$ cat src/rtl/scratchpad_stream_reader_pkg.sv
// Shared scratchpad package: default word/address widths
// and the stream reader FSM state encoding.
package scratchpad_stream_reader_pkg;

  localparam int SP_DATA_WIDTH = 32;
  localparam int SP_ADDR_WIDTH = 10;

  typedef enum logic [1:0] {
    IDLE  = 2'd0,
    READ  = 2'd1,
    DRAIN = 2'd2
  } rd_state_e;

endpackage

$ cat src/rtl/scratchpad_stream_reader_if.sv
// Output word stream: m_valid/m_data/m_last from master,
// m_ready from slave.
interface scratchpad_stream_reader_if
  import scratchpad_stream_reader_pkg::*;
#(
  parameter int DATA_WIDTH = SP_DATA_WIDTH
) ();

  logic                  m_valid;
  logic                  m_ready;
  logic [DATA_WIDTH-1:0] m_data;
  logic                  m_last;

  modport master (
    output m_valid,
    output m_data,
    output m_last,
    input  m_ready
  );

  modport slave (
    input  m_valid,
    input  m_data,
    input  m_last,
    output m_ready
  );

endinterface

$ cat src/rtl/scratchpad_stream_reader_fifo.sv
// sync_fifo: single-clock FIFO; ports push/wdata, pop/rdata,
// empty and occupancy count. rdata reads 0 while empty.
module sync_fifo #(
  parameter int WIDTH = 33,
  parameter int DEPTH = 4
) (
  input  logic                       clk,
  input  logic                       rst_n,
  input  logic                       push,
  input  logic [WIDTH-1:0]           wdata,
  input  logic                       pop,
  output logic [WIDTH-1:0]           rdata,
  output logic                       empty,
  output logic [$clog2(DEPTH):0]     count
);

  localparam int PW = $clog2(DEPTH);
  localparam int CW = PW + 1;
  localparam logic [CW-1:0] FULL_C = CW'(DEPTH);

  logic [WIDTH-1:0] mem [DEPTH];
  logic [PW-1:0]    wp;
  logic [PW-1:0]    rp;
  logic             do_push;
  logic             do_pop;

  assign empty   = (count == '0);
  assign do_push = push && (count != FULL_C);
  assign do_pop  = pop && !empty;
  assign rdata   = empty ? '0 : mem[rp];

  always_ff @(posedge clk) begin
    if (do_push) mem[wp] <= wdata;
  end

  always_ff @(posedge clk or negedge rst_n) begin
    if (!rst_n) begin
      wp    <= '0;
      rp    <= '0;
      count <= '0;
    end else begin
      if (do_push) wp <= wp + PW'(1);
      if (do_pop)  rp <= rp + PW'(1);
      unique case ({do_push, do_pop})
        2'b10:   count <= count + CW'(1);
        2'b01:   count <= count - CW'(1);
        default: count <= count;
      endcase
    end
  end

endmodule

$ cat src/rtl/scratchpad_stream_reader.sv
// Streams length words from the scratchpad starting at base_addr;
// ports: start/base_addr/length cmd, busy/done, re_b/addr_b/rdata_b, m stream.
module scratchpad_stream_reader
  import scratchpad_stream_reader_pkg::*;
#(
  parameter int DATA_WIDTH = SP_DATA_WIDTH,
  parameter int ADDR_WIDTH = SP_ADDR_WIDTH,
  parameter int FIFO_DEPTH = 4
) (
  input  logic                  clk,
  input  logic                  rst_n,
  input  logic                  start,
  input  logic [ADDR_WIDTH-1:0] base_addr,
  input  logic [ADDR_WIDTH:0]   length,
  output logic                  busy,
  output logic                  done,
  output logic                  re_b,
  output logic [ADDR_WIDTH-1:0] addr_b,
  input  logic [DATA_WIDTH-1:0] rdata_b,
  scratchpad_stream_reader_if.master m
);

  localparam int CW = $clog2(FIFO_DEPTH) + 1;
  localparam logic [CW:0] DEPTH_C = (CW + 1)'(FIFO_DEPTH);
  localparam logic [ADDR_WIDTH:0] ONE_C = (ADDR_WIDTH + 1)'(1);

  rd_state_e state_q;
  rd_state_e state_d;

  logic [ADDR_WIDTH-1:0] addr_q;
  logic [ADDR_WIDTH:0]   left_q;
  logic                  inflight_q;
  logic                  infl_last_q;
  logic                  done_q;

  logic [CW-1:0]         count;
  logic [CW:0]           occ;
  logic                  fifo_empty;
  logic [DATA_WIDTH:0]   fifo_rdata;
  logic                  pop;
  logic                  last_pop;
  logic                  issue;
  logic                  final_rd;
  logic                  accept;
  logic                  zero_cmd;

  sync_fifo #(
    .WIDTH (DATA_WIDTH + 1),
    .DEPTH (FIFO_DEPTH)
  ) u_fifo (
    .clk   (clk),
    .rst_n (rst_n),
    .push  (inflight_q),
    .wdata ({infl_last_q, rdata_b}),
    .pop   (pop),
    .rdata (fifo_rdata),
    .empty (fifo_empty),
    .count (count)
  );

  assign m.m_valid = !fifo_empty;
  assign m.m_data  = fifo_rdata[DATA_WIDTH-1:0];
  assign m.m_last  = fifo_rdata[DATA_WIDTH];

  assign pop      = m.m_valid && m.m_ready;
  assign last_pop = pop && m.m_last;
  assign final_rd = (left_q == ONE_C);

  assign busy   = (state_q != IDLE);
  assign done   = done_q;
  assign re_b   = issue;
  assign addr_b = addr_q;

  // Credit: words buffered plus the read whose data lands next cycle.
  assign occ = {1'b0, count} + {{CW{1'b0}}, inflight_q};

  always_ff @(posedge clk or negedge rst_n) begin
    if (!rst_n) state_q <= IDLE;
    else        state_q <= state_d;
  end

  always_comb begin
    state_d  = state_q;
    issue    = 1'b0;
    accept   = 1'b0;
    zero_cmd = 1'b0;
    unique case (state_q)
      IDLE: begin
        if (start) begin
          if (length != '0) begin
            accept  = 1'b1;
            state_d = READ;
          end else begin
            zero_cmd = 1'b1;
          end
        end
      end
      READ: begin
        issue = (occ < DEPTH_C);
        if (issue && final_rd) state_d = DRAIN;
      end
      DRAIN: begin
        if (last_pop) state_d = IDLE;
      end
      default: state_d = IDLE;
    endcase
  end

  always_ff @(posedge clk or negedge rst_n) begin
    if (!rst_n) begin
      addr_q      <= '0;
      left_q      <= '0;
      inflight_q  <= 1'b0;
      infl_last_q <= 1'b0;
      done_q      <= 1'b0;
    end else begin
      done_q      <= zero_cmd || last_pop;
      inflight_q  <= issue;
      infl_last_q <= issue && final_rd;
      if (accept) begin
        addr_q <= base_addr;
        left_q <= length;
      end else if (issue) begin
        addr_q <= addr_q + ADDR_WIDTH'(1);
        left_q <= left_q - ONE_C;
      end
    end
  end

endmodule
$ cat src/flat_wrapper.sv
// flat-port wrapper written by rule: the top's interface ports become plain ports
module scratchpad_stream_reader_flat import scratchpad_stream_reader_pkg::*;
#(
  parameter int DATA_WIDTH = SP_DATA_WIDTH,
  parameter int ADDR_WIDTH = SP_ADDR_WIDTH,
  parameter int FIFO_DEPTH = 4
)
  (clk, rst_n, start, base_addr, length, busy, done, re_b, addr_b, rdata_b, m_m_valid, m_m_data, m_m_last, m_m_ready);
  scratchpad_stream_reader_if #(.DATA_WIDTH(DATA_WIDTH)) m_i ();
  input  logic clk;
  input  logic rst_n;
  input  logic start;
  input  logic [ADDR_WIDTH-1:0] base_addr;
  input  logic [ADDR_WIDTH:0] length;
  output logic busy;
  output logic done;
  output logic re_b;
  output logic [ADDR_WIDTH-1:0] addr_b;
  input  logic [DATA_WIDTH-1:0] rdata_b;
  output wire logic [$bits(m_i.m_valid)-1:0] m_m_valid;
  output wire logic [$bits(m_i.m_data)-1:0] m_m_data;
  output wire logic [$bits(m_i.m_last)-1:0] m_m_last;
  input wire logic [$bits(m_i.m_ready)-1:0] m_m_ready;
  assign m_m_valid = m_i.m_valid;
  assign m_m_data = m_i.m_data;
  assign m_m_last = m_i.m_last;
  assign m_i.m_ready = m_m_ready;
  scratchpad_stream_reader #(.DATA_WIDTH(DATA_WIDTH), .ADDR_WIDTH(ADDR_WIDTH), .FIFO_DEPTH(FIFO_DEPTH)) u_core (.clk(clk), .rst_n(rst_n), .start(start), .base_addr(base_addr), .length(length), .busy(busy), .done(done), .re_b(re_b), .addr_b(addr_b), .rdata_b(rdata_b), .m(m_i));
endmodule
$ cat config.mk
export PLATFORM = asap7
export DESIGN_NAME = scratchpad_stream_reader_flat
export DESIGN_NICKNAME = d
export VERILOG_FILES = /design/src/rtl/scratchpad_stream_reader_pkg.sv /design/src/rtl/scratchpad_stream_reader_if.sv /design/src/rtl/scratchpad_stream_reader_fifo.sv /design/src/rtl/scratchpad_stream_reader.sv /design/src/flat_wrapper.sv
export SDC_FILE = /design/constraint.sdc
export NUM_CORES = 1
export LEC_CHECK = 0
export ABC_CLOCK_PERIOD_IN_PS = 405
export BUFFER_PORTS_ARGS = -buffer_cell BUFx3_ASAP7_75t_R
export CAP_MARGIN = 20
export CELL_PAD_IN_SITES_DETAIL_PLACEMENT = 1
export CELL_PAD_IN_SITES_GLOBAL_PLACEMENT = 1
export CORE_AREA = 1 1 16.9 17.1
export CORNER = TC
export CTS_CLUSTER_SIZE = 14
export DETAILED_ROUTE_END_ITERATION = 8
export DIE_AREA = 0 0 17.9 18.1
export PLACE_DENSITY_LB_ADDON = 0.1
export SLEW_MARGIN = 0
export SYNTH_ARGS = -nofsm -noshare
export SYNTH_HDL_FRONTEND = slang
export SYNTH_HIERARCHICAL = 1
export SYNTH_MINIMUM_KEEP_SIZE = 0
export SYNTH_SLANG_ARGS = --single-unit
$ cat constraint.sdc
# times in ps, capacitances in fF
create_clock -name clk -period 405 [get_ports clk]
set_input_delay 20.25 -clock clk [delete_from_list [all_inputs] [get_ports clk]]
set_output_delay 20.25 -clock clk [all_outputs]
set_load 2 [all_outputs]
Word-level counts from Yosys, hierarchy flattened

Memories as Yosys holds them, arrays and structs flattened.
Index checks and enable logic that the tools add are counted.

Register bits after elaboration: 33
RAM bits: 132
Bits of input ports: 57
Output and inout bits: 47
Logic and storage cells: 63
Memories: 1

$add $sub $neg: 7
$lt $le $gt $ge: 1
Equality and inequality tests: 10
Multiplexer cells: 20
Reduce and logical (&&, ||, !) cells: 15

Memories:

| name              | depth | bits a word | rd ports | clocked after Yosys merged registers in | wr ports | line                                | RTL |
|---|---|---|---|---|---|---|---|
| u_core.u_fifo.mem | 4     | 33          | 1        | 0                                       | 1        | scratchpad_stream_reader_fifo.sv:21 | `logic [WIDTH-1:0] mem [DEPTH];` |

Operators by type and width:

| kind                                                       | count |
|---|---|
| 2-to-1 mux 33 bit                                          | 1 |
| 2-to-1 mux 11 bit                                          | 2 |
| 2-to-1 mux 10 bit                                          | 2 |
| equality test 11 x 1 -> 1 bit, second input constant       | 1 |
| nonzero test 11 bit                                        | 1 |
| subtractor 11 x 1 -> 11 bit, second input constant         | 1 |
| adder 10 x 1 -> 10 bit, second input constant              | 1 |
| 2-to-1 mux 1 bit                                           | 9 |
| 2-to-1 mux 2 bit                                           | 4 |
| logical AND 1 bit                                          | 6 |
| inequality test 2 x 1 -> 1 bit, second input constant      | 3 |
| case mux 2 bit (3 select lines)                            | 1 |
| case mux 3 bit (2 select lines)                            | 1 |
| nonzero test 2 bit                                         | 3 |
| adder 2 x 1 -> 2 bit, second input constant                | 2 |
| adder 3 x 1 -> 4 bit                                       | 1 |
| equality test 2 x 1 -> 1 bit, second input constant        | 2 |
| equality test 2 bit, second input constant                 | 2 |
| less-than comparator 4 x 3 -> 1 bit, second input constant | 1 |
| AND reduction 4 bit                                        | 1 |
| adder 3 x 1 -> 3 bit, second input constant                | 1 |
| logical NOT 3 bit                                          | 1 |
| inequality test 3 bit, second input constant               | 1 |
| subtractor 3 x 1 -> 3 bit, second input constant           | 1 |
| 4 further kinds                                            | 4 |

Longest topological paths before layout

Gate-level depths: netlist of run 1.

Word-level depth: 6
Gate-level depth with buffers: 10
Mapped depth without buffers: 8

Cells and area by module

The synthesis of run 1 kept the hierarchy.

Modules (own cells, without submodules):

| module                   | times used | cells each | area each (um^2) | sequential area each (um^2) |
|---|---|---|---|---|
| sync_fifo                | 1          | 732        | 94.624           | 41.145 |
| scratchpad_stream_reader | 1          | 161        | 22.643           | 9.856 |

Worst setup path after synthesis of run 1

Ideal clock, no wire load.

Path kind: register -> register
Start point: reg u_core.u_fifo.count[1]
End point: reg u_core.u_fifo.count[0]
Library setup time: 18.8 ps
Data arrival time: 325.5 ps
Required time: 386.2 ps
Path slack: 60.7 ps
Stages on the path, launching flop included: 10
Path buffers: 1
Clock period less this slack: 344.3 ps
Path through: DFFASRHQNx1 AND2x2 NAND2x1 BUFx2 INVx1 INVx1 AND2x2 XOR2x2 AO21x1 XNOR2x2

Cells in the longest elaborated chain, start to end: 6
Elaborated cells between the ends (all ways): 10
Those cells by class: eq/ne (3); mux (1); reduce/logical (6)

RTL lines:

| what                                                                  | line                                | RTL |
|---|---|---|
| from (decl)                                                           | scratchpad_stream_reader_fifo.sv:14 | `output logic [$clog2(DEPTH):0] count` |
| from (signal assigned)                                                | scratchpad_stream_reader_fifo.sv:45 | `2'b10: count <= count + CW'(1);` |
| from (signal assigned)                                                | scratchpad_stream_reader_fifo.sv:46 | `2'b01: count <= count - CW'(1);` |
| from (signal assigned)                                                | scratchpad_stream_reader_fifo.sv:47 | `default: count <= count;` |
| logical NOT 3 bit (*)                                                 | scratchpad_stream_reader_fifo.sv:27 | `assign empty = (count == '0);` |
| net u_core.fifo_empty                                                 | scratchpad_stream_reader.sv:38      | `logic fifo_empty;` |
| logical NOT 1 bit (*)                                                 | scratchpad_stream_reader.sv:61      | `assign m.m_valid = !fifo_empty;` |
| net m_m_valid                                                         | flat_wrapper.sv:20                  | `output wire logic [$bits(m_i.m_valid)-1:0] m_m_valid;` |
| logical AND 1 bit (*)                                                 | scratchpad_stream_reader.sv:65      | `assign pop = m.m_valid && m.m_ready;` |
| net u_core.pop                                                        | scratchpad_stream_reader.sv:40      | `logic pop;` |
| logical AND 1 bit (*)                                                 | scratchpad_stream_reader_fifo.sv:29 | `assign do_pop = pop && !empty;` |
| equality test 2 x 1 -> 1 bit or equality test 2 bit (tied branches)   | scratchpad_stream_reader_fifo.sv:44 | `unique case ({do_push, do_pop})` |
| case mux 3 bit (2 select lines) or nonzero test 2 bit (tied branches) | -                                   |  |

The timed path passes the listed nets; every way through them passes the cells marked *.
A chain may end at the register's enable or synchronous reset.

Worst setup path after layout of run 1

Start point: reg u_core.u_fifo.count[0]
End point: out m_m_last

Cells in the longest elaborated chain, start to end: 2

RTL lines:

| what              | line                                | RTL |
|---|---|---|
| logical NOT 3 bit | scratchpad_stream_reader_fifo.sv:27 |  |
| 2-to-1 mux 33 bit | scratchpad_stream_reader_fifo.sv:30 | `assign rdata = empty ? '0 : mem[rp];` |
| to (decl)         | flat_wrapper.sv:22                  | `output wire logic [$bits(m_i.m_last)-1:0] m_m_last;` |

No other way between the ends.

==> summary.txt, run 1 <==
DRT M2 WL = 1032 um
commonest cells in the synthesized netlist = DFFHQNx1 (132), AO21x1 (110), NOR2x1 (103)
relative slew slack = 0.4774
Synth Cell Area = 117.3 um2
hpwl dp = 1487 um
Post-Route WL = 2530 um
post-synth top area cell = DFFHQNx1
CP max FO = 35
max-cap violation count = 0
Pwr Density = 21,790 nW/um2
clock root cell = BUFx4
Starting Density = 0.4653
I/O Buffers = 103
Area growth, synth to finish = 26.25%
critical-path cell list = AND2x2 > NAND2x1 > BUFx3 > OA21x2 > BUFx3
Initial DRT Pass Iterations = 3
first-pass GRT wire length = 4062 um
DR WL M4 = 165 um
num rows = 59
Crit Reg-Reg Startpoint = u_core/u_fifo/count[0]$_DFFE_PN0P_
CP Capture Type = primary output
CP Data Required Time = 385 ps
CP Buf/Inv Count = 2
worst clock skew = 6.855 ps
largest net degree at the start of global routing = 85
Iteration-0 DRC Markers = 125
area post-placement = 127.1 um2
via count = 8,731
cell with the most instances after synthesis = DFFHQNx1
placer congestion estimate = 0.5189
I/O pin count = 104
crit-path most repeated cell = BUFx3
CTS tree = built
Resized Gates After CTS = 0
Tcrit/Tclk final = 0.9204
clock insertion delay at the later pin of the skew report = 87 ps
status = finished, final reports clean
Core Util, Final = 0.5874
Netlist cell types = 40
CP arrival = 353 ps
Final ANT Viol Nets = 0
Die Area = 324.0 um2
top cells by area, synth = DFFHQNx1 (33%), DFFASRHQNx1 (11%), AO21x1 (8.2%), NOR2x1 (7.7%), OA211x2 (7.3%)
HP Class = in -> async
crit start category = flip-flop
nets = 1,247
RSZ-0062 raised after global routing = false
vias in the first global route = 8,611
CP top delay family = flip-flops
peak supply drop = 7.955 mV
Die X = 17.90 um
CTS Sinks = 165
worst-margin pin slew = 167.2 ps
post-DR vias/cell = 6.609
pre-CTS setup slack = 94.35 ps
largest stage delay on the critical path = 89 ps
Seq/Total Area, Yosys = 0.4349
global route total overflow = 0
M3 wire len = 1264 um
Pins Over Slew Limit = 0
Crit Path Category = reg -> out
drt wl/cell = 1.915 um
design area = 148.0 um2
Synth Instances = 893
DR DRC count = 0
Core ar. = 252.0 um2
FMAX = 2.683 GHz
Synth top area share = 0.3282
setup TNS = 0 ps
Top FF cell, synth = DFFHQNx1
CTS max path bufs = 2
Num CTS Buffers = 17
Period minus WS final = 372.8 ps
clock slew at reported path FFs = 20 ps
Avg Inst Size Synth = 0.1313 um2
GRT Util Overall = 0.09581
ys async rst share = 0.2000
CP Launch Point = u_core/u_fifo/count[0]$_DFFE_PN0P_
CP max-delay cell = DFFASRHQNx1
#FFs+latches synth = 165
Setup Viol. Count Final = 0
Pleak = 121.8 nW
Final Hold Vio Count = 0
top routing layer used = M5
H-tree depth = 4
share of post-route cells with drive strength above 1 = 0.4397
die height = 18.10 um
# diodes = 0
number of warnings issued by yosys = 34
Setup WS post-layout = 32.22 ps
## layout by cell type, fill, tap and decap left out, types with 2 or more instances in the layout
master / netlist / layout
AND2x2: 18 / 18
AND3x1: 8 / 8
AND4x1: 4 / 4
AO21x1: 110 / 110
AO21x2: 40 / 40
AO32x1: 3 / 3
AOI211x1: 3 / 3
AOI21x1: 35 / 35
AOI22x1: 2 / 2
BUFx10: 0 / 17
BUFx2: 36 / 190
BUFx24: 0 / 2
BUFx3: 12 / 114
BUFx6f: 12 / 4
CKINVDCx5p33: 0 / 2
CKINVDCx6p67: 0 / 3
DFFASRHQNx1: 33 / 33
DFFHQNx1: 132 / 132
INVx1: 101 / 101
INVx5: 0 / 2
INVx6: 0 / 2
NAND2x1: 74 / 74
NAND3x1: 2 / 2
NOR2x1: 103 / 103
OA211x2: 73 / 73
OA21x2: 41 / 41
OAI21x1: 7 / 7
OR3x1: 11 / 11
OR4x1: 8 / 8
TIEHIx1: 2 / 33
XNOR2x2: 8 / 8
## where the power goes
group / switching (mW) / internal (mW) / leakage, nW
Combinational: 0.778 / 0.893 / 77.3
Clock: 0.222 / 0.254 / 8.64
Sequential: 0.185 / 0.894 / 35.9
Total: 1.18 / 2.04 / 122
## timing repair
item | CTS | global route
hold buffers | 187 | 3
setup buffers | 0 | 0
hold endpoints to repair | 185 | 3
## registers in the layout (all words and copies together), names as in the netlist
register,flops
u_core/state_q,2
u_core/left_q,11
u_core/u_fifo/wp,2
u_core/inflight_q,1
u_core/u_fifo/rp,2
u_core/done,1
u_core/u_fifo/count,3
u_core/addr_b,10
u_core/u_fifo/mem,132
u_core/infl_last_q,1
## final timing paths
| path | endpoint | slack, ps | depth (start not counted) |
|---|---|---|---|
| min reg2reg | u_core/u_fifo/mem[1][32]$_DFFE_PP_ | 68 | 2 |
| max in group asynchronous | u_core/addr_b[9]$_DFFE_PN0P_ | 360 | 4 |
| min in group clk | u_core/left_q[0]$_DFFE_PN0P_ | 5 | 5 |
| min | u_core/left_q[3]$_DFFE_PN0P_ | 4 | 4 |
| max | m_m_last | 32 | 5 |
| max reg2reg | u_core/u_fifo/mem[3][28]$_DFFE_PP_ | 94 | 6 |
## per-layer routing
layer,vias to the layer above,GRT usage
M1,3547,-
M2,4772,0.2154
M3,335,0.2007
M4,77,0.02589
M5,0,0.02456
M6,0,0
M7,-,0
## metrics by stage
step	hold WS, ps	cells	power [mW]
after floorplan	-0.9127	924	2.417
after global placement	38.50	1099	2.658
after detailed placement	38.72	1099	2.673
after CTS	0.1087	1318	3.239
after global routing	0.1080	1321	3.346
final	3.701	1321	3.225
## worst reg2reg max path, delay by kind of cell (launching register included)
kind,cells,stage delay (ps)
compound gates,2,94
buf+inv,2,67
flops,1,89
simple gates,2,57
## kinds of logic (layout without fill, tap and decap cells)
family | after synthesis | in the layout | share of synthesized area
xor+xnor | 10 | 10 | 0.01380
buf+inv | 163 | 442 | 0.08542
simple gates | 233 | 233 | 0.1795
compound gates | 320 | 320 | 0.2856
other cells | 2 | 33 | 0.0007460
flops | 165 | 165 | 0.4349
## final cells by class
class	count	area, um2
well taps	118	3.441
tie cells	33	1.443
clock inverters	12	2.668
clock buffers	20	4.447
fillers	1907	104.0
multi-input cells	563	56.16
repair buffers	308	24.41
flip-flops and latches	165	51.00
inverters	102	4.476
Note: power is estimated with default switching activity, not from simulation.
==> run 2, diff against run 1 <==
--- a/config.mk
+++ b/config.mk
@@ -10,11 +10,11 @@
 export CAP_MARGIN = 20
 export CELL_PAD_IN_SITES_DETAIL_PLACEMENT = 1
 export CELL_PAD_IN_SITES_GLOBAL_PLACEMENT = 1
-export CORE_AREA = 1 1 16.9 17.1
+export CORE_AREA = 1 1 20.9 21.1
 export CORNER = TC
 export CTS_CLUSTER_SIZE = 14
 export DETAILED_ROUTE_END_ITERATION = 8
-export DIE_AREA = 0 0 17.9 18.1
+export DIE_AREA = 0 0 21.9 22.1
 export PLACE_DENSITY_LB_ADDON = 0.1
 export SLEW_MARGIN = 0
 export SYNTH_ARGS = -nofsm -noshare
==> run 2 against run 1 <==
  * Cell count increased by 2.9%
  * First-iteration DRC count fell by 19%
  * Utilization fell by 22 points
  * Cell area is 0.36% lower
==> summary.txt, run 2 (synthesis results as in run 1) <==
largest net degree at the start of global routing = 84 (-1.2%)
peak supply drop = 4.772 mV (-40%)
critical-path cell list = AND2x2 > NAND2x1 > BUFx3 > OA21x2 > BUFx3
Tcrit/Tclk final = 0.9344 (+0.01398)
most flop-heavy register = u_core/u_fifo/mem
placer congestion estimate = 0.5286 (+1.9%)
CTS max path bufs = 2 (unchanged)
hpwl dp = 1698 um (+14%)
clock root cell = BUFx4
CP Data Required Time = 385 ps (about the same)
clock slew at reported path FFs = 17 ps (-4 ps)
CP Capture Type = primary output
Starting Density = 0.2954 (-0.1699)
max FFs per register = 132 (unchanged)
R2R Setup Slk = 87 ps (-7 ps)
vias in the first global route = 8,600 (-0.13%)
CP max-delay cell = DFFASRHQNx1
Core Util, Final = 0.3715 (-0.2159)
Setup WS post-layout = 26.56 ps (-5.662 ps)
CTS Sinks = 165 (unchanged)
Setup Viol. Count Final = 0 (unchanged)
critical path depth in cells = 5 (unchanged)
pre-CTS setup slack = 94.98 ps (+0.6285 ps)
Pwr Density = 21,520 nW/um2 (-1.2%)
final cell count without fillers = 1,359 (+2.9%)
Placed Instances = 1,130 (+2.8%)
area post-placement = 128.2 um2 (+0.85%)
Die Area = 484.0 um2 (+49%)
area of the multi-input gates = 56.16 um2 (unchanged)
share of post-route cells with drive strength above 1 = 0.4434 (+0.003701)
Num CTS Buffers = 17 (unchanged)
CP top delay family = flip-flops
HP Class = in -> async
Pleak = 121.5 nW (-0.26%)
worst-margin pin slew = 161.2 ps (-6.003 ps)
I/O Buffers = 103 (unchanged)
worst clock skew = 5.363 ps (-1.492 ps)
CTS tree = built
Crit Reg-Reg Startpoint = u_core/u_fifo/count[2]$_DFFE_PN0P_
Initial DRT Pass Iterations = 3 (unchanged)
Period minus WS final = 378.4 ps (+5.662 ps)
Register Area = 51.00 um2 (unchanged)
reg-to-reg endpoint = u_core/addr_b[5]$_DFFE_PN0P_
Iteration-0 DRC Markers = 101 (-19%)
Post-Route WL = 2762 um (+9.2%)
total power = 3.175 mW (-1.6%)
nets = 1,256 (+0.72%)
Crit Path Category = reg -> out
design area = 147.5 um2 (-0.36%)
most frequent cells in the layout = BUFx2 (200), DFFHQNx1 (132), BUFx3 (113)
num rows = 74 (+25%)
Die X = 21.90 um (+22%)
RSZ-0062 raised after global routing = false
Pins Over Slew Limit = 0 (unchanged)
setup TNS = 0 ps (unchanged)
drt wl/cell = 2.032 um (+6.1%)
DR DRC count = 0 (unchanged)
first-pass GRT wire length = 4404 um (+8.4%)
CP arrival = 358 ps (+6 ps)
clock insertion delay at the later pin of the skew report = 87 ps (about the same)
global route total overflow = 0 (unchanged)
Final Hold Vio Count = 0 (unchanged)
# fillers = 2,441 (+28%)
FMAX = 2.642 GHz (-1.5%)
largest stage delay on the critical path = 89 ps (about the same)
die height = 22.10 um (+22%)
relative slew slack = 0.4961 (+0.01876)
Core ar. = 397.0 um2 (+58%)
status = finished, final reports clean
max-cap violation count = 0 (unchanged)
CP Buf/Inv Count = 2 (unchanged)
CP max FO = 35 (unchanged)
Area growth, synth to finish = 25.79%
# diodes = 0 (unchanged)
via count = 8,558 (-2.0%)
reg2reg path depth = 8 (+2)
Hold WS = 1.363 ps (-2.338 ps)
GRT Util Overall = 0.07191 (-0.02390)
commonest non-fill, non-tap cell in the layout = BUFx2
post-DR vias/cell = 6.297 (-4.7%)
I/O pin count = 104 (unchanged)
crit-path most repeated cell = BUFx3
crit start category = flip-flop
H-tree depth = 4 (unchanged)
Final ANT Viol Nets = 0 (unchanged)
## run 2: cell types whose count changed in the layout (fill, tap and decap cells not counted), moves of 2 or more
cell,before,now
BUFx2,190,200
INVx3,1,8
BUFx4f,0,3
CKINVDCx6p67,3,0
CKINVDCx5p33,2,0
INVx5,2,0
INVx6,2,0
## run 2: worst max path at each step
stage	from	to	slack, ps
6_report	u_core/u_fifo/count[0]$_DFFE_PN0P_	m_m_last	27
5_1_grt	u_core/u_fifo/count[0]$_DFFE_PN0P_	m_m_last	0.9
4_1_cts	u_core/u_fifo/rp[0]$_DFFE_PN0P_	m_m_data[9]	10
3_5_place_dp	u_core/state_q[1]$_DFFE_PN0P_	u_core/left_q[1]$_DFFE_PN0P_	95
3_3_place_gp	u_core/state_q[1]$_DFFE_PN0P_	u_core/left_q[1]$_DFFE_PN0P_	98
2_1_floorplan	u_core/u_fifo/count[1]$_DFFE_PN0P_	u_core/u_fifo/count[0]$_DFFE_PN0P_	61
## run 2: layout make-up
class / instances / share of cell area
repair buffers: 317 / 0.1710
clock buffers: 23 / 0.02916
inverters: 102 / 0.03034
clock inverters: 8 / 0.003954
multi-input cells: 563 / 0.3807
tie cells: 33 / 0.009786
flip-flops and latches: 165 / 0.3458
well taps: 148 / 0.02926
## run 2: power by group
| part | total [mW] | leakage [nW] | switching (mW) | internal (mW) |
|---|---|---|---|---|
| registers | 1.08 | 35.9 | 0.182 | 0.896 |
| clock network | 0.412 | 6.91 | 0.189 | 0.223 |
| logic | 1.68 | 78.7 | 0.786 | 0.898 |
| total | 3.17 | 121 | 1.16 | 2.02 |
## run 2: repair_timing
item                                   CTS  global route
endpoints found under the hold margin  185             3
setup endpoints to repair                0             1
hold buffers                           195             3
setup buffers                            0             0
gates resized for setup                  0             1
## run 2: tightest hold or removal path: stages
cell and delay [ps]:
BUFx2 13, BUFx2 16, BUFx3 14, BUFx2 65
## run 2: per-layer routing
layer	global-route usage	wire (um)
M2	0.1636	1233
M3	0.1483	1349
M4	0.02314	126
M5	0.01453	52
M6	0	0
M7	0	0
==> run 3, diff against run 2 <==
--- a/config.mk
+++ b/config.mk
@@ -16,6 +16,7 @@
 export DETAILED_ROUTE_END_ITERATION = 8
 export DIE_AREA = 0 0 21.9 22.1
 export PLACE_DENSITY_LB_ADDON = 0.1
+export SETUP_SLACK_MARGIN = 30.0
 export SLEW_MARGIN = 0
 export SYNTH_ARGS = -nofsm -noshare
 export SYNTH_HDL_FRONTEND = slang
==> run 3 against run 2 <==
  * Clock-buffer cell count unchanged
  * Global-route usage about the same
  * Sequential power about the same
  * Non-clock buffer count up 6
  * Combinational power about the same
==> summary.txt, run 3 (synthesis results as in run 1) <==
Period minus WS final = 354.5 ps (-23.95 ps)
DRT M2 WL = 1232 um (about the same)
Area growth, synth to finish = 26.30%
clock slew at reported path FFs = 16 ps (about the same)
I/O Buffers = 103 (unchanged)
worst clock skew = 5.352 ps (-0.01142 ps)
RSZ-0062 raised after global routing = true
drt wl/cell = 2.029 um (-0.15%)
commonest non-fill, non-tap cell in the layout = BUFx2
I/O pin count = 104 (unchanged)
worst-margin pin slew = 160.6 ps (-0.5941 ps)
DR DRC count = 0 (unchanged)
hold path depth = 5
Pleak = 122.3 nW (+0.68%)
Starting Density = 0.2954 (unchanged)
Setup WS post-layout = 50.50 ps (+23.95 ps)
Post-Route WL = 2770 um (+0.29%)
num rows = 74 (unchanged)
vias in the first global route = 8,612 (+0.14%)
final cell count without fillers = 1,365 (+0.44%)
largest stage delay on the critical path = 69 ps (-19 ps)
Final Hold Vio Count = 0 (unchanged)
Tcrit/Tclk final = 0.8753 (-0.05913)
CP arrival = 334 ps (-24 ps)
DR WL M4 = 131 um (+4.0%)
switching power = 1.160 mW (+0.25%)
Setup Viol. Count Final = 0 (unchanged)
die height = 22.10 um (unchanged)
Pins Over Slew Limit = 0 (unchanged)
Clock Power Share = 0.129 (about the same)
relative slew slack = 0.4980 (+0.001857)
Die X = 21.90 um (unchanged)
Placed Instances = 1,130 (unchanged)
CP Data Required Time = 385 ps (about the same)
# fillers = 2,444 (+0.12%)
FMAX = 2.821 GHz (+6.8%)
max-cap violation count = 0 (unchanged)
hpwl dp = 1698 um (unchanged)
Seq pwr share = 0.336 (-0.004)
first-pass GRT wire length = 4405 um (about the same)
Crit Path Category = reg -> out
largest net degree at the start of global routing = 84 (unchanged)
critical path depth in cells = 6 (+1)
global route total overflow = 0 (unchanged)
Die Area = 484.0 um2 (unchanged)
setup TNS = 0 ps (unchanged)
crit start category = flip-flop
Hold WS = 6.174 ps (+4.812 ps)
Final ANT Viol Nets = 0 (unchanged)
Sw Share = 0.3641 (-0.0004990)
internal power = 2.026 mW (+0.47%)
CP Capture Type = primary output
CP max-delay cell = DFFASRHQNx1
pre-CTS setup slack = 94.98 ps (unchanged)
CP Buf/Inv Count = 3 (+1)
via count = 8,567 (+0.11%)
nets = 1,262 (+0.48%)
CTS tree = built
reg2reg path depth = 5 (-3)
most flop-heavy register = u_core/u_fifo/mem
placer congestion estimate = 0.5286 (unchanged)
peak supply drop = 4.803 mV (+0.65%)
post-DR vias/cell = 6.276 (-0.33%)
Num CTS Buffers = 17 (unchanged)
total power = 3.187 mW (+0.39%)
M3 wire len = 1353 um (+0.30%)
CTS Sinks = 165 (unchanged)
HP Class = in -> reg
Initial DRT Pass Iterations = 3 (unchanged)
max FFs per register = 132 (unchanged)
Pwr Density = 21,520 nW/um2 (about the same)
clock insertion delay at the later pin of the skew report = 88 ps (about the same)
most frequent cells in the layout = BUFx2 (201), DFFHQNx1 (132), BUFx3 (117)
CTS max path bufs = 2 (unchanged)
# diodes = 0 (unchanged)
critical-path cell list = BUFx10 > INVx2 > NAND2x1 > OA211x2 > OA21x2 > BUFx3
share of post-route cells with drive strength above 1 = 0.4478 (+0.004387)
Core ar. = 397.0 um2 (unchanged)
Iteration-0 DRC Markers = 102 (+0.99%)
clock root cell = BUFx4
GRT Util Overall = 0.07206 (+0.0001422)
Comb power frac = 0.534 (+0.003)
H-tree depth = 4 (unchanged)
CP top delay family = buffers and inverters
status = finished, final reports clean
CP max FO = 83 (+140%)
==> run 3: power by group through the flow <==
| stage | logic [mW] | clock network, mW | registers (mW) |
|---|---|---|---|
| 3_3_place_gp | 1.60 | 0 | 1.10 |
| 5_1_grt | 1.81 | 0.437 | 1.09 |
| 4_1_cts | 1.72 | 0.421 | 1.08 |
| 3_5_place_dp | 1.60 | 0 | 1.10 |
| 2_1_floorplan | 1.34 | 0 | 1.08 |
| 6_report | 1.70 | 0.412 | 1.07 |
==> run 3: timing repair <==
item | CTS | global route
resized for setup | 5 | 2
hold buffers | 195 | 4
setup buffers | 2 | 3
hold endpoints to repair | 185 | 4
endpoints found under the setup margin | 34 | 28
==> run 3: path summary, 6_finish.rpt <==
path                                                         from                                 end  slack [ps]
worst max register to register      u_core/state_q[1]$_DFFE_PN0P_        u_core/left_q[1]$_DFFE_PN0P_          92
worst min register to register  u_core/u_fifo/mem[0][9]$_DFFE_PP_   u_core/u_fifo/mem[0][9]$_DFFE_PP_          67
worst min-delay path                                    m_m_ready     u_core/u_fifo/rp[0]$_DFFE_PN0P_           6
min in group asynchronous                                   rst_n        u_core/left_q[9]$_DFFE_PN0P_          16
worst max-delay path              u_core/u_fifo/rp[0]$_DFFE_PN0P_                         m_m_data[9]          51
max in group asynchronous                                   rst_n  u_core/u_fifo/count[2]$_DFFE_PN0P_         344
==> run 3: worst min-delay path, delay by kind of cell <==
family	cells	cell delay [ps]
AO/OA/AOI/OAI	1	14
buffers and inverters	2	33
AND/OR/NAND/NOR	2	39
==> run 3: layout make-up <==
class / count / area (um2) / area share
Multi-Input combinational cell: 563 / 56.16 / 0.3792
Sequential cell: 165 / 51.00 / 0.3444
Timing Repair Buffer: 323 / 25.79 / 0.1741
Inverter: 102 / 4.505 / 0.03042
Tap cell: 148 / 4.316 / 0.02914
Clock buffer: 23 / 4.301 / 0.02904
Tie cell: 33 / 1.443 / 0.009746
Clock inverter: 8 / 0.5832 / 0.003938
==> run 3: per-stage QoR <==
stage | utilization | instance area (um2)
after detailed placement | 0.3228 | 128.2
after global routing | 0.3730 | 148.1
after global placement | 0.3228 | 128.2
after CTS | 0.3716 | 147.5
after floorplan | - | 118.6
final | 0.3730 | 148.1
==> run 3: per-layer routing <==
metal | share of wire | track usage | vias up
M6 | 0 | 0 | 0
M5 | 0.019 | 0.01554 | 0
M3 | 0.49 | 0.1484 | 235
M2 | 0.44 | 0.1635 | 4699
M1 | - | - | 3576
M7 | 0 | 0 | -
M4 | 0.047 | 0.02290 | 57
